### config.mk
export PLATFORM = ihp-sg13g2
export DESIGN_NAME = bit_select_serializer_flat
export DESIGN_NICKNAME = d
export VERILOG_FILES = /design/src/rtl/bit_select_serializer_if.sv /design/src/rtl/bit_select_serializer.sv /design/src/flat_wrapper.sv
export SDC_FILE = /design/constraint.sdc
export NUM_CORES = 1
export LEC_CHECK = 0
export BUFFER_PORTS_ARGS = -buffer_cell sg13g2_buf_1
export CAP_MARGIN = 20
export CORE_ASPECT_RATIO = 1.5
export CORE_MARGIN = 20
export CORE_UTILIZATION = 35
export CTS_BUF_LIST = sg13g2_buf_4
export DETAILED_ROUTE_END_ITERATION = 8
export PLACE_DENSITY = 0.65
export SLEW_MARGIN = 20
export SYNTH_ARGS = -nofsm -noshare
export SYNTH_HDL_FRONTEND = slang
export SYNTH_SLANG_ARGS = --single-unit
### constraint.sdc
create_clock -name clk -period 1.18 [get_ports clk]
set_input_delay 0.236 -clock clk [delete_from_list [all_inputs] [get_ports clk]]
set_output_delay 0.236 -clock clk [all_outputs]
set_load 0.02 [all_outputs]
### src/rtl/bit_select_serializer_if.sv
// Request/beat interface for bit_select_serializer: request channel in, serial bit beats out.
// The out_parity signal exists only when BIT_SELECT_SERIALIZER_PARITY_EN is defined.
interface bit_select_serializer_if #(
  parameter int SEL_W = 4
);
  localparam int N = 1 << SEL_W;

  logic             req_valid;
  logic             req_ready;
  logic             req_mode;
  logic [SEL_W-1:0] req_select;
  logic [SEL_W-1:0] req_len;
  logic [N-1:0]     req_data;
  logic             out_valid;
  logic             out_ready;
  logic             out_bit;
  logic [SEL_W-1:0] out_index;
  logic             out_last;
  logic             busy;
`ifdef BIT_SELECT_SERIALIZER_PARITY_EN
  logic             out_parity;

  modport master (
    output req_valid, req_mode, req_select, req_len, req_data, out_ready,
    input  req_ready, out_valid, out_bit, out_index, out_last, busy, out_parity
  );
  modport slave (
    input  req_valid, req_mode, req_select, req_len, req_data, out_ready,
    output req_ready, out_valid, out_bit, out_index, out_last, busy, out_parity
  );
`else
  modport master (
    output req_valid, req_mode, req_select, req_len, req_data, out_ready,
    input  req_ready, out_valid, out_bit, out_index, out_last, busy
  );
  modport slave (
    input  req_valid, req_mode, req_select, req_len, req_data, out_ready,
    output req_ready, out_valid, out_bit, out_index, out_last, busy
  );
`endif
endinterface

### src/rtl/bit_select_serializer.sv
// MSB-first bit selector / serial burst reader over a 2**SEL_W-bit word.
// Optional parity output enabled by defining BIT_SELECT_SERIALIZER_PARITY_EN.
module bit_select_serializer #(
  parameter int SEL_W = 4
) (
  input logic                    clk,
  input logic                    rst_n,
  bit_select_serializer_if.slave bus
);
  localparam int N = 1 << SEL_W;

  typedef enum logic [1:0] {IDLE, SINGLE, BURST} state_t;

  state_t           state_reg, state_next;
  logic [N-1:0]     data_reg, data_next;
  logic [SEL_W-1:0] index_reg, index_next;
  logic [SEL_W-1:0] remain_reg, remain_next;
  logic             valid_reg, valid_next;
  logic             bit_reg, bit_next;
  logic             last_reg, last_next;
  logic             acc_reg, acc_next;
  logic             parity_reg, parity_next;

  logic [N-1:0]     req_rev;
  logic [N-1:0]     data_rev;
  logic [SEL_W-1:0] index_inc;
  logic             xfer;
  logic             first_last;

  // Bit-reversed copies so that index 0 addresses the MSB with a plain lookup.
  generate
    for (genvar gi = 0; gi < N; gi++) begin : g_rev
      assign req_rev[gi]  = bus.req_data[N-1-gi];
      assign data_rev[gi] = data_reg[N-1-gi];
    end
  endgenerate

  assign index_inc  = index_reg + SEL_W'(1);
  assign xfer       = valid_reg && bus.out_ready;
  assign first_last = !bus.req_mode || (bus.req_len == '0);

  always_comb begin
    state_next  = state_reg;
    data_next   = data_reg;
    index_next  = index_reg;
    remain_next = remain_reg;
    valid_next  = valid_reg;
    bit_next    = bit_reg;
    last_next   = last_reg;
    acc_next    = acc_reg;
    parity_next = parity_reg;
    case (state_reg)
      IDLE: begin
        if (bus.req_valid) begin
          state_next  = bus.req_mode ? BURST : SINGLE;
          data_next   = bus.req_data;
          index_next  = bus.req_select;
          remain_next = bus.req_len;
          valid_next  = 1'b1;
          bit_next    = req_rev[bus.req_select];
          last_next   = first_last;
          acc_next    = 1'b0;
          parity_next = first_last ? req_rev[bus.req_select] : 1'b0;
        end
      end
      SINGLE, BURST: begin
        if (xfer) begin
          if (last_reg) begin
            state_next  = IDLE;
            valid_next  = 1'b0;
            last_next   = 1'b0;
            parity_next = 1'b0;
          end else begin
            // Index wraps N-1 -> 0 through natural SEL_W-bit overflow.
            index_next  = index_inc;
            bit_next    = data_rev[index_inc];
            remain_next = remain_reg - SEL_W'(1);
            last_next   = (remain_reg == SEL_W'(1));
            acc_next    = acc_reg ^ bit_reg;
            parity_next = (remain_reg == SEL_W'(1)) ?
                          (acc_reg ^ bit_reg ^ data_rev[index_inc]) : 1'b0;
          end
        end
      end
      default: begin
        state_next = IDLE;
        valid_next = 1'b0;
        last_next  = 1'b0;
      end
    endcase
  end

  always_ff @(posedge clk or negedge rst_n) begin
    if (!rst_n) begin
      state_reg  <= IDLE;
      data_reg   <= '0;
      index_reg  <= '0;
      remain_reg <= '0;
      valid_reg  <= 1'b0;
      bit_reg    <= 1'b0;
      last_reg   <= 1'b0;
      acc_reg    <= 1'b0;
      parity_reg <= 1'b0;
    end else begin
      state_reg  <= state_next;
      data_reg   <= data_next;
      index_reg  <= index_next;
      remain_reg <= remain_next;
      valid_reg  <= valid_next;
      bit_reg    <= bit_next;
      last_reg   <= last_next;
      acc_reg    <= acc_next;
      parity_reg <= parity_next;
    end
  end

  assign bus.req_ready = (state_reg == IDLE);
  assign bus.busy      = (state_reg != IDLE);
  assign bus.out_valid = valid_reg;
  assign bus.out_bit   = bit_reg;
  assign bus.out_index = index_reg;
  assign bus.out_last  = last_reg;
`ifdef BIT_SELECT_SERIALIZER_PARITY_EN
  assign bus.out_parity = parity_reg;
`else
  logic unused_parity;
  assign unused_parity = acc_reg ^ parity_reg;
`endif
endmodule

### src/flat_wrapper.sv
// flat-port wrapper written by rule: the top's interface ports become plain ports
module bit_select_serializer_flat 
#(
  parameter int SEL_W = 4
)
  (clk, rst_n, bus_req_valid, bus_req_mode, bus_req_select, bus_req_len, bus_req_data, bus_out_ready, bus_req_ready, bus_out_valid, bus_out_bit, bus_out_index, bus_out_last, bus_busy);
  bit_select_serializer_if #(.SEL_W(SEL_W)) bus_i ();
  input logic clk;
  input logic rst_n;
  input wire logic [$bits(bus_i.req_valid)-1:0] bus_req_valid;
  input wire logic [$bits(bus_i.req_mode)-1:0] bus_req_mode;
  input wire logic [$bits(bus_i.req_select)-1:0] bus_req_select;
  input wire logic [$bits(bus_i.req_len)-1:0] bus_req_len;
  input wire logic [$bits(bus_i.req_data)-1:0] bus_req_data;
  input wire logic [$bits(bus_i.out_ready)-1:0] bus_out_ready;
  output wire logic [$bits(bus_i.req_ready)-1:0] bus_req_ready;
  output wire logic [$bits(bus_i.out_valid)-1:0] bus_out_valid;
  output wire logic [$bits(bus_i.out_bit)-1:0] bus_out_bit;
  output wire logic [$bits(bus_i.out_index)-1:0] bus_out_index;
  output wire logic [$bits(bus_i.out_last)-1:0] bus_out_last;
  output wire logic [$bits(bus_i.busy)-1:0] bus_busy;
  assign bus_i.req_valid = bus_req_valid;
  assign bus_i.req_mode = bus_req_mode;
  assign bus_i.req_select = bus_req_select;
  assign bus_i.req_len = bus_req_len;
  assign bus_i.req_data = bus_req_data;
  assign bus_i.out_ready = bus_out_ready;
  assign bus_req_ready = bus_i.req_ready;
  assign bus_out_valid = bus_i.out_valid;
  assign bus_out_bit = bus_i.out_bit;
  assign bus_out_index = bus_i.out_index;
  assign bus_out_last = bus_i.out_last;
  assign bus_busy = bus_i.busy;
  bit_select_serializer #(.SEL_W(SEL_W)) u_core (.clk(clk), .rst_n(rst_n), .bus(bus_i));
endmodule
==> metrics.txt, run 1 <==
synthesis-to-finish area growth=17.4%; number of vias in the routed layout=1383; fraction of layout instances using a drive strength above 1=9.25%; type of the tightest min-delay check=input port to register; number of cell instances on the worst register-to-register path=6; clock transition at the register clock pins on the worst setup and hold paths after CTS=40 ps; Chip Width=116 um; TritonCTS Buffers=9; most instantiated flip-flop cell in the synthesis netlist=dfrbpq_1; Largest register FFs=16; first drt pass iteration count=4; Avg Cell Area, Syn=19.1 um2; global router's overall resource usage=5.07%; pins over their fanout limit=0; Worst Clk Skew=4.02 ps; worst path required time=1270 ps; largest net degree at the start of global routing=9; Final #Nets=255; core area=0.00831 mm2; highest cell delay on the worst timing path=230 ps; instance count along the most critical hold path=2; # hold bufs at CTS=0; number of diodes=0; Slew HR=89.6%; clock tree root driver cell=buf_4; setup violators final=0; number of nets with antenna violations after routing=0; Crit. End Element=register; Port Buffers=37; final slew viol count=0; hold path startpoint=bus_req_data[9]; IO Count=38; type of the setup path with the least slack=register to register; TritonCTS clock tree=built; maximum clock rate=909 MHz; global-route wire length before repair=9510 um; smallest hold slack=218 ps; floorplan die height=154 um; Vias per Instance=6.09; RR Endpoint=u_core.bus.out_index[2]$_DFFE_PN0P_; xor and xnor fraction of the mapped netlist area=0.955%; Max clock buf depth=2; maximum fanout along the worst path=6; post-synthesis cell count=159; internal reg-to-reg setup slack=80 ps; leakage power figure=0.311 uW; Hold Fails Final Rpt=0; Detailed Route WL=6170 um; Worst Hold Path EP=u_core.data_reg[9]$_DFFE_PN0P_; routed wire length per instance=27.2 um; cell repeated most along the worst path=o21ai_1; number of register bits inferred by synthesis=29; clock net sink count=29; Placer Congestion=0.551; number of warnings reported in the yosys synthesis log=1; count of max-cap constraint violations=0; worst path bufs/invs=1; kind of start point of the critical path=register; cell class contributing the biggest share of worst-path delay=compound AO/OA/AOI/OAI gates; share of the synthesized area in compound gates (AO/OA/AOI/OAI)=13.4%; Post-Syn Nets=188; tapcell count=0; effective utilization at floorplan=36.6%; R2R Path Start=u_core.bus.out_last$_DFFE_PN0P_; number of library cell types mapped by synthesis=23; multiplexer fraction of the synthesized cell area=20.0%; pwr dens=1250 mW/mm2; antenna violations before repair=0; simple logic cell fraction of the synthesized area=12.1%; worst path cell trace=nand2b_1 > o21ai_1 > a21o_1 > buf_8 > o21ai_1 > a22oi_1; overall die area=0.0179 mm2; residual overflow from global routing=0; number of DRC markers in iteration 0=45; Seq/Total Area, Yosys=46.7%; Min Clock Period, post-route=1100 ps; standard-cell rows=29; Setup TNS=0 ps; H-tree depth=3; part of the cycle the worst path needs=93.2%; worst-margin pin slew=261 ps; dominant combinational cell family by area after synthesis=multiplexers; remaining design rule violation count=0; worst-path cell with the longest stage delay=dfrbpq_1; Detail Placement HPWL=5020 um; Worst Path Arrival=1190 ps; worst voltage drop across the vdd grid=5600 uV; clock network latency to the later pin of the worst-skew pair=220 ps; area of the mapped netlist=0.00304 mm2; via count of the first global-routing pass=1445; setup repair after global routing missed its margin=no; outcome=finished, final reports clean
[how the worst max path moves through the flow]
| stage | start | endpoint | slack, ps | cells past startpoint |
|---|---|---|---|---|
| finish | u_core.bus.out_last$_DFFE_PN0P_ | u_core.bus.out_index[2]$_DFFE_PN0P_ | 80 | 6 |
| global route | u_core.bus.out_last$_DFFE_PN0P_ | u_core.remain_reg[2]$_DFFE_PN0P_ | 7 | 6 |
| CTS | u_core.state_reg[0]$_DFFE_PN0P_ | u_core.remain_reg[3]$_DFFE_PN0P_ | 40 | 6 |
| detailed placement | bus_out_ready | u_core.remain_reg[3]$_DFFE_PN0P_ | 20 | 7 |
| global placement | bus_req_select[2] | u_core.bus.out_bit$_DFFE_PN0P_ | 40 | 7 |
| floorplan | bus_req_select[2] | u_core.bus.out_bit$_DFFE_PN0P_ | 120 | 6 |
[worst reg2reg max path: stages (launching register included)]
cell      delay (ps)
dfrbpq_1         230
nand2b_1         110
o21ai_1          180
a21o_1           220
buf_8            110
o21ai_1           50
a22oi_1           80
[metal layers]
layer,track usage (%),wire [um],up-vias
Metal1,-,-,739
Metal2,13.6,3400,624
Metal3,7.48,2630,20
Metal4,0,136,0
Metal5,0,0,-
[per-stage QoR]
step	cell area [um2]	setup slack, ps	power [uW]	std cells	util (%)
final	3570	80.3	4460	227	43.0
after global routing	3570	6.67	4740	227	43.0
after CTS	3530	37.9	4430	224	42.4
after detailed placement	3380	23.6	3900	212	40.6
after global placement	3380	40.2	3870	212	40.6
after floorplan	3040	119	3500	159	-
[cell usage in the layout, fill, tap and decap left out, types with 2 or more instances in the layout]
cell type and n:
buf_1 58, dfrbpq_1 28, mux2_1 23, o21ai_1 19, a21oi_1 12, nor2_1 11, inv_1 11, and2_1 9
buf_4 9, a22oi_1 6, mux4_1 5, a21o_1 4, nand3_1 4, buf_2 4, nand2b_1 3, nor4_1 3
nor2b_1 3, buf_8 3, nor3_1 2
[cell families after synthesis]
kind of cell | count (synthesis)
DFF | 29
muxes | 28
and+or+nand+nor | 41
xor gates and xnor gates | 2
buffers and inverters | 17
AOI/OAI and AO/OA | 42
[final cells by class]
type	count	area [um2]
clock buffers	9	131
clock inverters	3	16.3
fillers	529	4740
inverters	8	43.5
multi-input cells	113	1430
flip-flops and latches	29	1420
repair buffers	65	528
[synth_stat cells, types with 4 or more instances]
master | n | share of area (%)
inv_1 | 8 | 1.4
nor2_1 | 11 | 2.6
nor4_1 | 4 | 1.4
a22oi_1 | 6 | 2.1
dfrbpq_1 | 29 | 47
mux4_1 | 5 | 6.3
nand3_1 | 4 | 1.2
and2_1 | 9 | 2.7
buf_8 | 4 | 3.1
a21oi_1 | 13 | 3.9
buf_4 | 5 | 2.4
o21ai_1 | 19 | 5.7
a21o_1 | 4 | 1.7
mux2_1 | 23 | 14
[report_power, final]
part / switching (uW) / internal (uW)
sequential: 262 / 2000
combinational: 843 / 831
clock: 239 / 286
[repair_timing]
action                     CTS  global route
setup buffers                0             3
resized for setup            0             4
setup endpoints to repair    0            10
No activity file was read; power rests on OpenSTA's default activity.
==> inputs of run 2 (changes only) <==
--- a/config.mk
+++ b/config.mk
@@ -13,6 +13,7 @@
 export CTS_BUF_LIST = sg13g2_buf_4
 export DETAILED_ROUTE_END_ITERATION = 8
 export PLACE_DENSITY = 0.65
+export RECOVER_POWER = 25
 export SLEW_MARGIN = 20
 export SYNTH_ARGS = -nofsm -noshare
 export SYNTH_HDL_FRONTEND = slang
==> run 2 against run 1 <==
Sequential cell count is the same. Maximum frequency is essentially flat. Sequential share of layout area grew 0.20 points. Setup slack is essentially flat. Design area shrank 0.51%. Power is essentially flat. Critical endpoint unchanged. Highest routed layer unchanged.
==> metrics.txt, run 2 (synthesis gave the netlist of run 1 again) <==
outcome=finished, final reports clean; residual overflow from global routing=0; Detailed Route WL=6170 um; clock transition at the register clock pins on the worst setup and hold paths after CTS=40 ps; Fill cells=532; type of the tightest min-delay check=input port to register; RR Endpoint=u_core.bus.out_index[2]$_DFFE_PN0P_; pins over their fanout limit=0; gr busiest metal=Metal2; H-tree depth=3; Final #Nets=255; largest net degree at the start of global routing=9; clock net sink count=29; Largest register FFs=16; type of the setup path with the least slack=register to register; clock network latency to the later pin of the worst-skew pair=220 ps; fraction of layout instances using a drive strength above 1=8.37%; kind of start point of the critical path=register; # placed instances=212; Post-DP Area=0.00338 mm2; standard-cell rows=29; via count of the first global-routing pass=1445; first drt pass iteration count=4; Metal4 usage in global routing=0%; synthesis-to-finish area growth=16.8%; IO Count=38; Max clock buf depth=2; setup violators final=0; overall die area=0.0179 mm2; number of vias in the routed layout=1393; worst path cell trace=nand2b_1 > o21ai_1 > a21o_1 > buf_8 > o21ai_1 > a22oi_1; TritonCTS clock tree=built; Multi-input gate area=0.00143 mm2; number of cell instances on the worst register-to-register path=6; worst-margin pin slew=264 ps; internal reg-to-reg setup slack=80 ps; part of the cycle the worst path needs=93.2%; TritonCTS Buffers=9; worst path required time=1270 ps; # hold bufs at CTS=0; Levels on crit path=6; Worst Path Arrival=1190 ps; maximum fanout along the worst path=6; Min Clock Period, post-route=1100 ps; antenna violations before repair=0; worst voltage drop across the vdd grid=7380 uV; pwr dens=1260 mW/mm2; global router's overall resource usage=5.07%; Slew HR=89.5%; sequential cell area=0.00142 mm2; Placer Congestion=0.551; GR Layer Usage Metal3=7.48%; tapcell count=0; final slew viol count=0; Metal2 routing resource usage after global routing=13.6%; non-filler cells in the finished layout=227; Chip Width=116 um; Vias per Instance=6.14; global-route wire length before repair=9510 um; R2R Path Start=u_core.bus.out_last$_DFFE_PN0P_; highest cell delay on the worst timing path=230 ps; hold path startpoint=bus_req_data[9]; number of diodes=0; Setup TNS=0 ps; setup repair after global routing missed its margin=no; number of nets with antenna violations after routing=0; cell class contributing the biggest share of worst-path delay=compound AO/OA/AOI/OAI gates; post-route standard cell area excluding fillers=0.00355 mm2; Detail Placement HPWL=5020 um; number of DRC markers in iteration 0=63; cell repeated most along the worst path=o21ai_1; Port Buffers=37; Worst Clk Skew=3.80 ps; remaining design rule violation count=0; leading cell type in the layout, fill and taps excluded=buf_1; Crit. End Element=register; effective utilization at floorplan=36.6%; Worst Hold Path EP=u_core.data_reg[9]$_DFFE_PN0P_; worst-path cell with the longest stage delay=dfrbpq_1; top library cells by usage in the layout, fill and taps aside=60 x buf_1, 28 x dfrbpq_1, 23 x mux2_1; maximum clock rate=910 MHz; leakage power figure=0.311 uW; instance count along the most critical hold path=2; routed wire length per instance=27.2 um; clock tree root driver cell=buf_4; worst path bufs/invs=1; Hold Fails Final Rpt=0; count of max-cap constraint violations=0; core area=0.00831 mm2; floorplan die height=154 um
## run 2: layout make-up
type,instances,share of cell area (%)
clock inverters,3,0.460
repair buffers,65,14.4
multi-input cells,113,40.2
inverters,8,1.23
clock buffers,9,3.68
flip-flops and latches,29,40.0
## run 2: how the worst max path moves through the flow
| stage | startpoint | endpoint |
|---|---|---|
| 3_5_place_dp | bus_out_ready | u_core.remain_reg[3]$_DFFE_PN0P_ |
| 3_3_place_gp | bus_req_select[2] | u_core.bus.out_bit$_DFFE_PN0P_ |
| 6_report | u_core.bus.out_last$_DFFE_PN0P_ | u_core.bus.out_index[2]$_DFFE_PN0P_ |
| 4_1_cts | u_core.state_reg[0]$_DFFE_PN0P_ | u_core.remain_reg[3]$_DFFE_PN0P_ |
| 2_1_floorplan | bus_req_select[2] | u_core.bus.out_bit$_DFFE_PN0P_ |
| 5_1_grt | u_core.bus.out_last$_DFFE_PN0P_ | u_core.remain_reg[2]$_DFFE_PN0P_ |
## run 2: stage by stage
stage	worst slack [ps]	total power (uW)	hold WS (ps)	util (%)
floorplan	119	3500	280	-
global placement	40.2	3870	304	40.6
detailed placement	23.6	3900	311	40.6
CTS	37.9	4430	209	42.4
global route	6.67	4730	203	42.7
finish	80.6	4460	218	42.7
## run 2: metal layers
metal | up-vias | share of wire, % | wire length (um)
Metal5 | - | 0 | 0
Metal3 | 34 | 43 | 2630
Metal1 | 738 | - | -
Metal4 | 0 | 3.4 | 212
Metal2 | 621 | 54 | 3330
## run 2: where the power goes
part / internal [uW] / switching (uW)
Sequential: 2000 / 263
Clock: 286 / 239
Combinational: 828 / 842
## run 2: worst reg2reg max path, stage by stage, from the launching register on
cell      delay [ps]
dfrbpq_1         230
nand2b_1         110
o21ai_1          180
a21o_1           220
buf_8            110
o21ai_1           50
a22oi_1           80
## run 2: what timing repair did
item,in CTS,in global routing
endpoints found under the setup margin,0,10
setup buffers,0,3
gates resized for setup,0,4
==> inputs of run 3 (changes only) <==
--- a/config.mk
+++ b/config.mk
@@ -12,7 +12,7 @@
 export CORE_UTILIZATION = 35
 export CTS_BUF_LIST = sg13g2_buf_4
 export DETAILED_ROUTE_END_ITERATION = 8
-export PLACE_DENSITY = 0.65
+export PLACE_DENSITY = 0.67
 export RECOVER_POWER = 25
 export SLEW_MARGIN = 20
 export SYNTH_ARGS = -nofsm -noshare
==> constraint.sdc (replaced) <==
create_clock -name clk -period 0.9 [get_ports clk]
set_input_delay 0.18 -clock clk [delete_from_list [all_inputs] [get_ports clk]]
set_output_delay 0.18 -clock clk [all_outputs]
set_load 0.02 [all_outputs]
==> run 3 against run 2 <==
The run now ends with negative setup slack unresolved. Design area rose by 14%. Routed wire length rose by 9.7%. First-iteration DRC count rose by 43%. Highest routed layer unchanged. Critical endpoint is now u_core.remain_reg[0]$_DFFE_PN0P_. Utilization rose by 6.2 points. Clock-buffer cell count did not move. Global-route usage rose by 0.36 points. Worst hold slack got worse by 50 ps. Critical path depth fell by 1. Sequential power rose by 30%.
==> metrics.txt, run 3 (synthesis gave the netlist of run 1 again) <==
outcome=finished, violations left; violations in the final reports=negative setup slack; setup violators final=19; Worst Clk Skew=5.90 ps; global-route wire length before repair=10500 um; setup ws final=-72.8 ps; number of DRC markers in iteration 0=90; GR Layer Usage Metal3=7.34%; standard-cell rows=29; type of the setup path with the least slack=register to register; global router's overall resource usage=5.43%; tapcell count=0; floorplan die height=154 um; setup repair after global routing missed its margin=yes; pwr dens=1600 mW/mm2; Placer Congestion=0.523; clock network latency to the later pin of the worst-skew pair=220 ps; residual overflow from global routing=0; number of nets with antenna violations after routing=0; length of routed Metal3 wiring=2650 um; pins over their fanout limit=0; Detailed Route WL=6770 um; Crit. End Element=register; Detail Placement HPWL=5440 um; kind of start point of the critical path=register; Post-DP Area=0.00378 mm2; number of vias in the routed layout=1516; Port Buffers=37; clock net sink count=29; Fill cells=513; Min Clock Period, post-route=973 ps; clock transition at the register clock pins on the worst setup and hold paths after CTS=40 ps; Metal2 routing resource usage after global routing=15.5%; worst path required time=1000 ps; antenna violations before repair=0; type of the tightest min-delay check=input port to register; Final #Nets=295; Vias per Instance=5.59; leading cell type in the layout, fill and taps excluded=buf_1; total routed wire length on the Metal2 layer=3840 um; worst voltage drop across the vdd grid=11100 uV; IO Count=38; maximum clock rate=1030 MHz; leakage power figure=0.284 uW; remaining design rule violation count=0; overall die area=0.0179 mm2; top library cells by usage in the layout, fill and taps aside=78 x buf_1, 23 x mux2_1, 23 x dfrbpq_1; Largest register FFs=16; part of the cycle the worst path needs=108%; final slew viol count=0; TritonCTS Buffers=9; Hold Fails Final Rpt=0; number of diodes=0; first drt pass iteration count=4; H-tree depth=3; TritonCTS clock tree=built; wire length on Metal4=284 um; Max clock buf depth=2; gr busiest metal=Metal2; Worst Path Arrival=1070 ps; effective utilization at floorplan=36.6%; power after layout=6500 uW; Slew HR=90.6%; Metal4 usage in global routing=0%; worst setup slack after placement=-160 ps; core area=0.00831 mm2; maximum fanout along the worst path=6; post-route standard cell area excluding fillers=0.00406 mm2; utilization of the core after routing=48.9%; via count of the first global-routing pass=1541; clock tree root driver cell=buf_4; fraction of layout instances using a drive strength above 1=20.7%; largest net degree at the start of global routing=9; worst-margin pin slew=235 ps; routed wire length per instance=25.0 um; Chip Width=116 um; count of max-cap constraint violations=0; synthesis-to-finish area growth=33.7%
[run 3: area by class of cell]
cell class | count | area (um2) | share of cell area, %
inverter | 8 | 45.4 | 1.12
clock inverter | 7 | 38.1 | 0.937
clock buffer | 9 | 131 | 3.21
sequential | 29 | 1430 | 35.2
timing repair buffer | 105 | 947 | 23.3
multi-input combinational | 113 | 1470 | 36.2
[run 3: final timing paths]
kind                                                  from                          endpoint  slack, ps  cells after the start
hold / removal                             bus_req_data[7]    u_core.data_reg[7]$_DFFE_PN0P_        170                      2
max in group asynchronous                            rst_n   u_core.state_reg[1]$_DFFE_PN0P_        330                      2
setup / recovery           u_core.state_reg[1]$_DFFE_PN0P_  u_core.remain_reg[0]$_DFFE_PN0P_        -70                      5
setup reg to reg           u_core.state_reg[1]$_DFFE_PN0P_  u_core.remain_reg[0]$_DFFE_PN0P_        -70                      5
min in group asynchronous                            rst_n    u_core.data_reg[9]$_DFFE_PN0P_        270                      1
hold reg to reg             u_core.data_reg[5]$_DFFE_PN0P_    u_core.data_reg[5]$_DFFE_PN0P_        320                      1
[run 3: critical path, cell delays in order, from the launching register on]
cell	delay, ps
dfrbpq_2	220
nand2b_1	70
o21ai_1	150
a21o_2	180
mux2_1	180
a21oi_2	60
[run 3: power breakdown]
group / switching (uW) / internal, uW
Combinational: 1290 / 1520
Clock: 335 / 388
Sequential: 316 / 2650
[run 3: repair_timing]
item,4_1_cts,5_1_grt
resized for setup,21,8
pin swaps,18,8
endpoints found under the setup margin,32,32
setup buffers,7,1
hold buffers,0,0
[run 3: routing by layer]
| metal | share of wire, % | vias to the layer above |
|---|---|---|
| Metal5 | 0 | - |
| Metal4 | 4.2 | 0 |
| Metal3 | 39 | 30 |
| Metal2 | 57 | 660 |
| Metal1 | - | 826 |
[run 3: per-stage QoR]
stage          TNS, ps  instances  hold slack (ps)
2_1_floorplan     -473        159              277
3_3_place_gp     -1980        247              301
3_5_place_dp     -2370        247              309
4_1_cts           -743        270              160
5_1_grt          -2660        271              149
6_report          -770        271              168
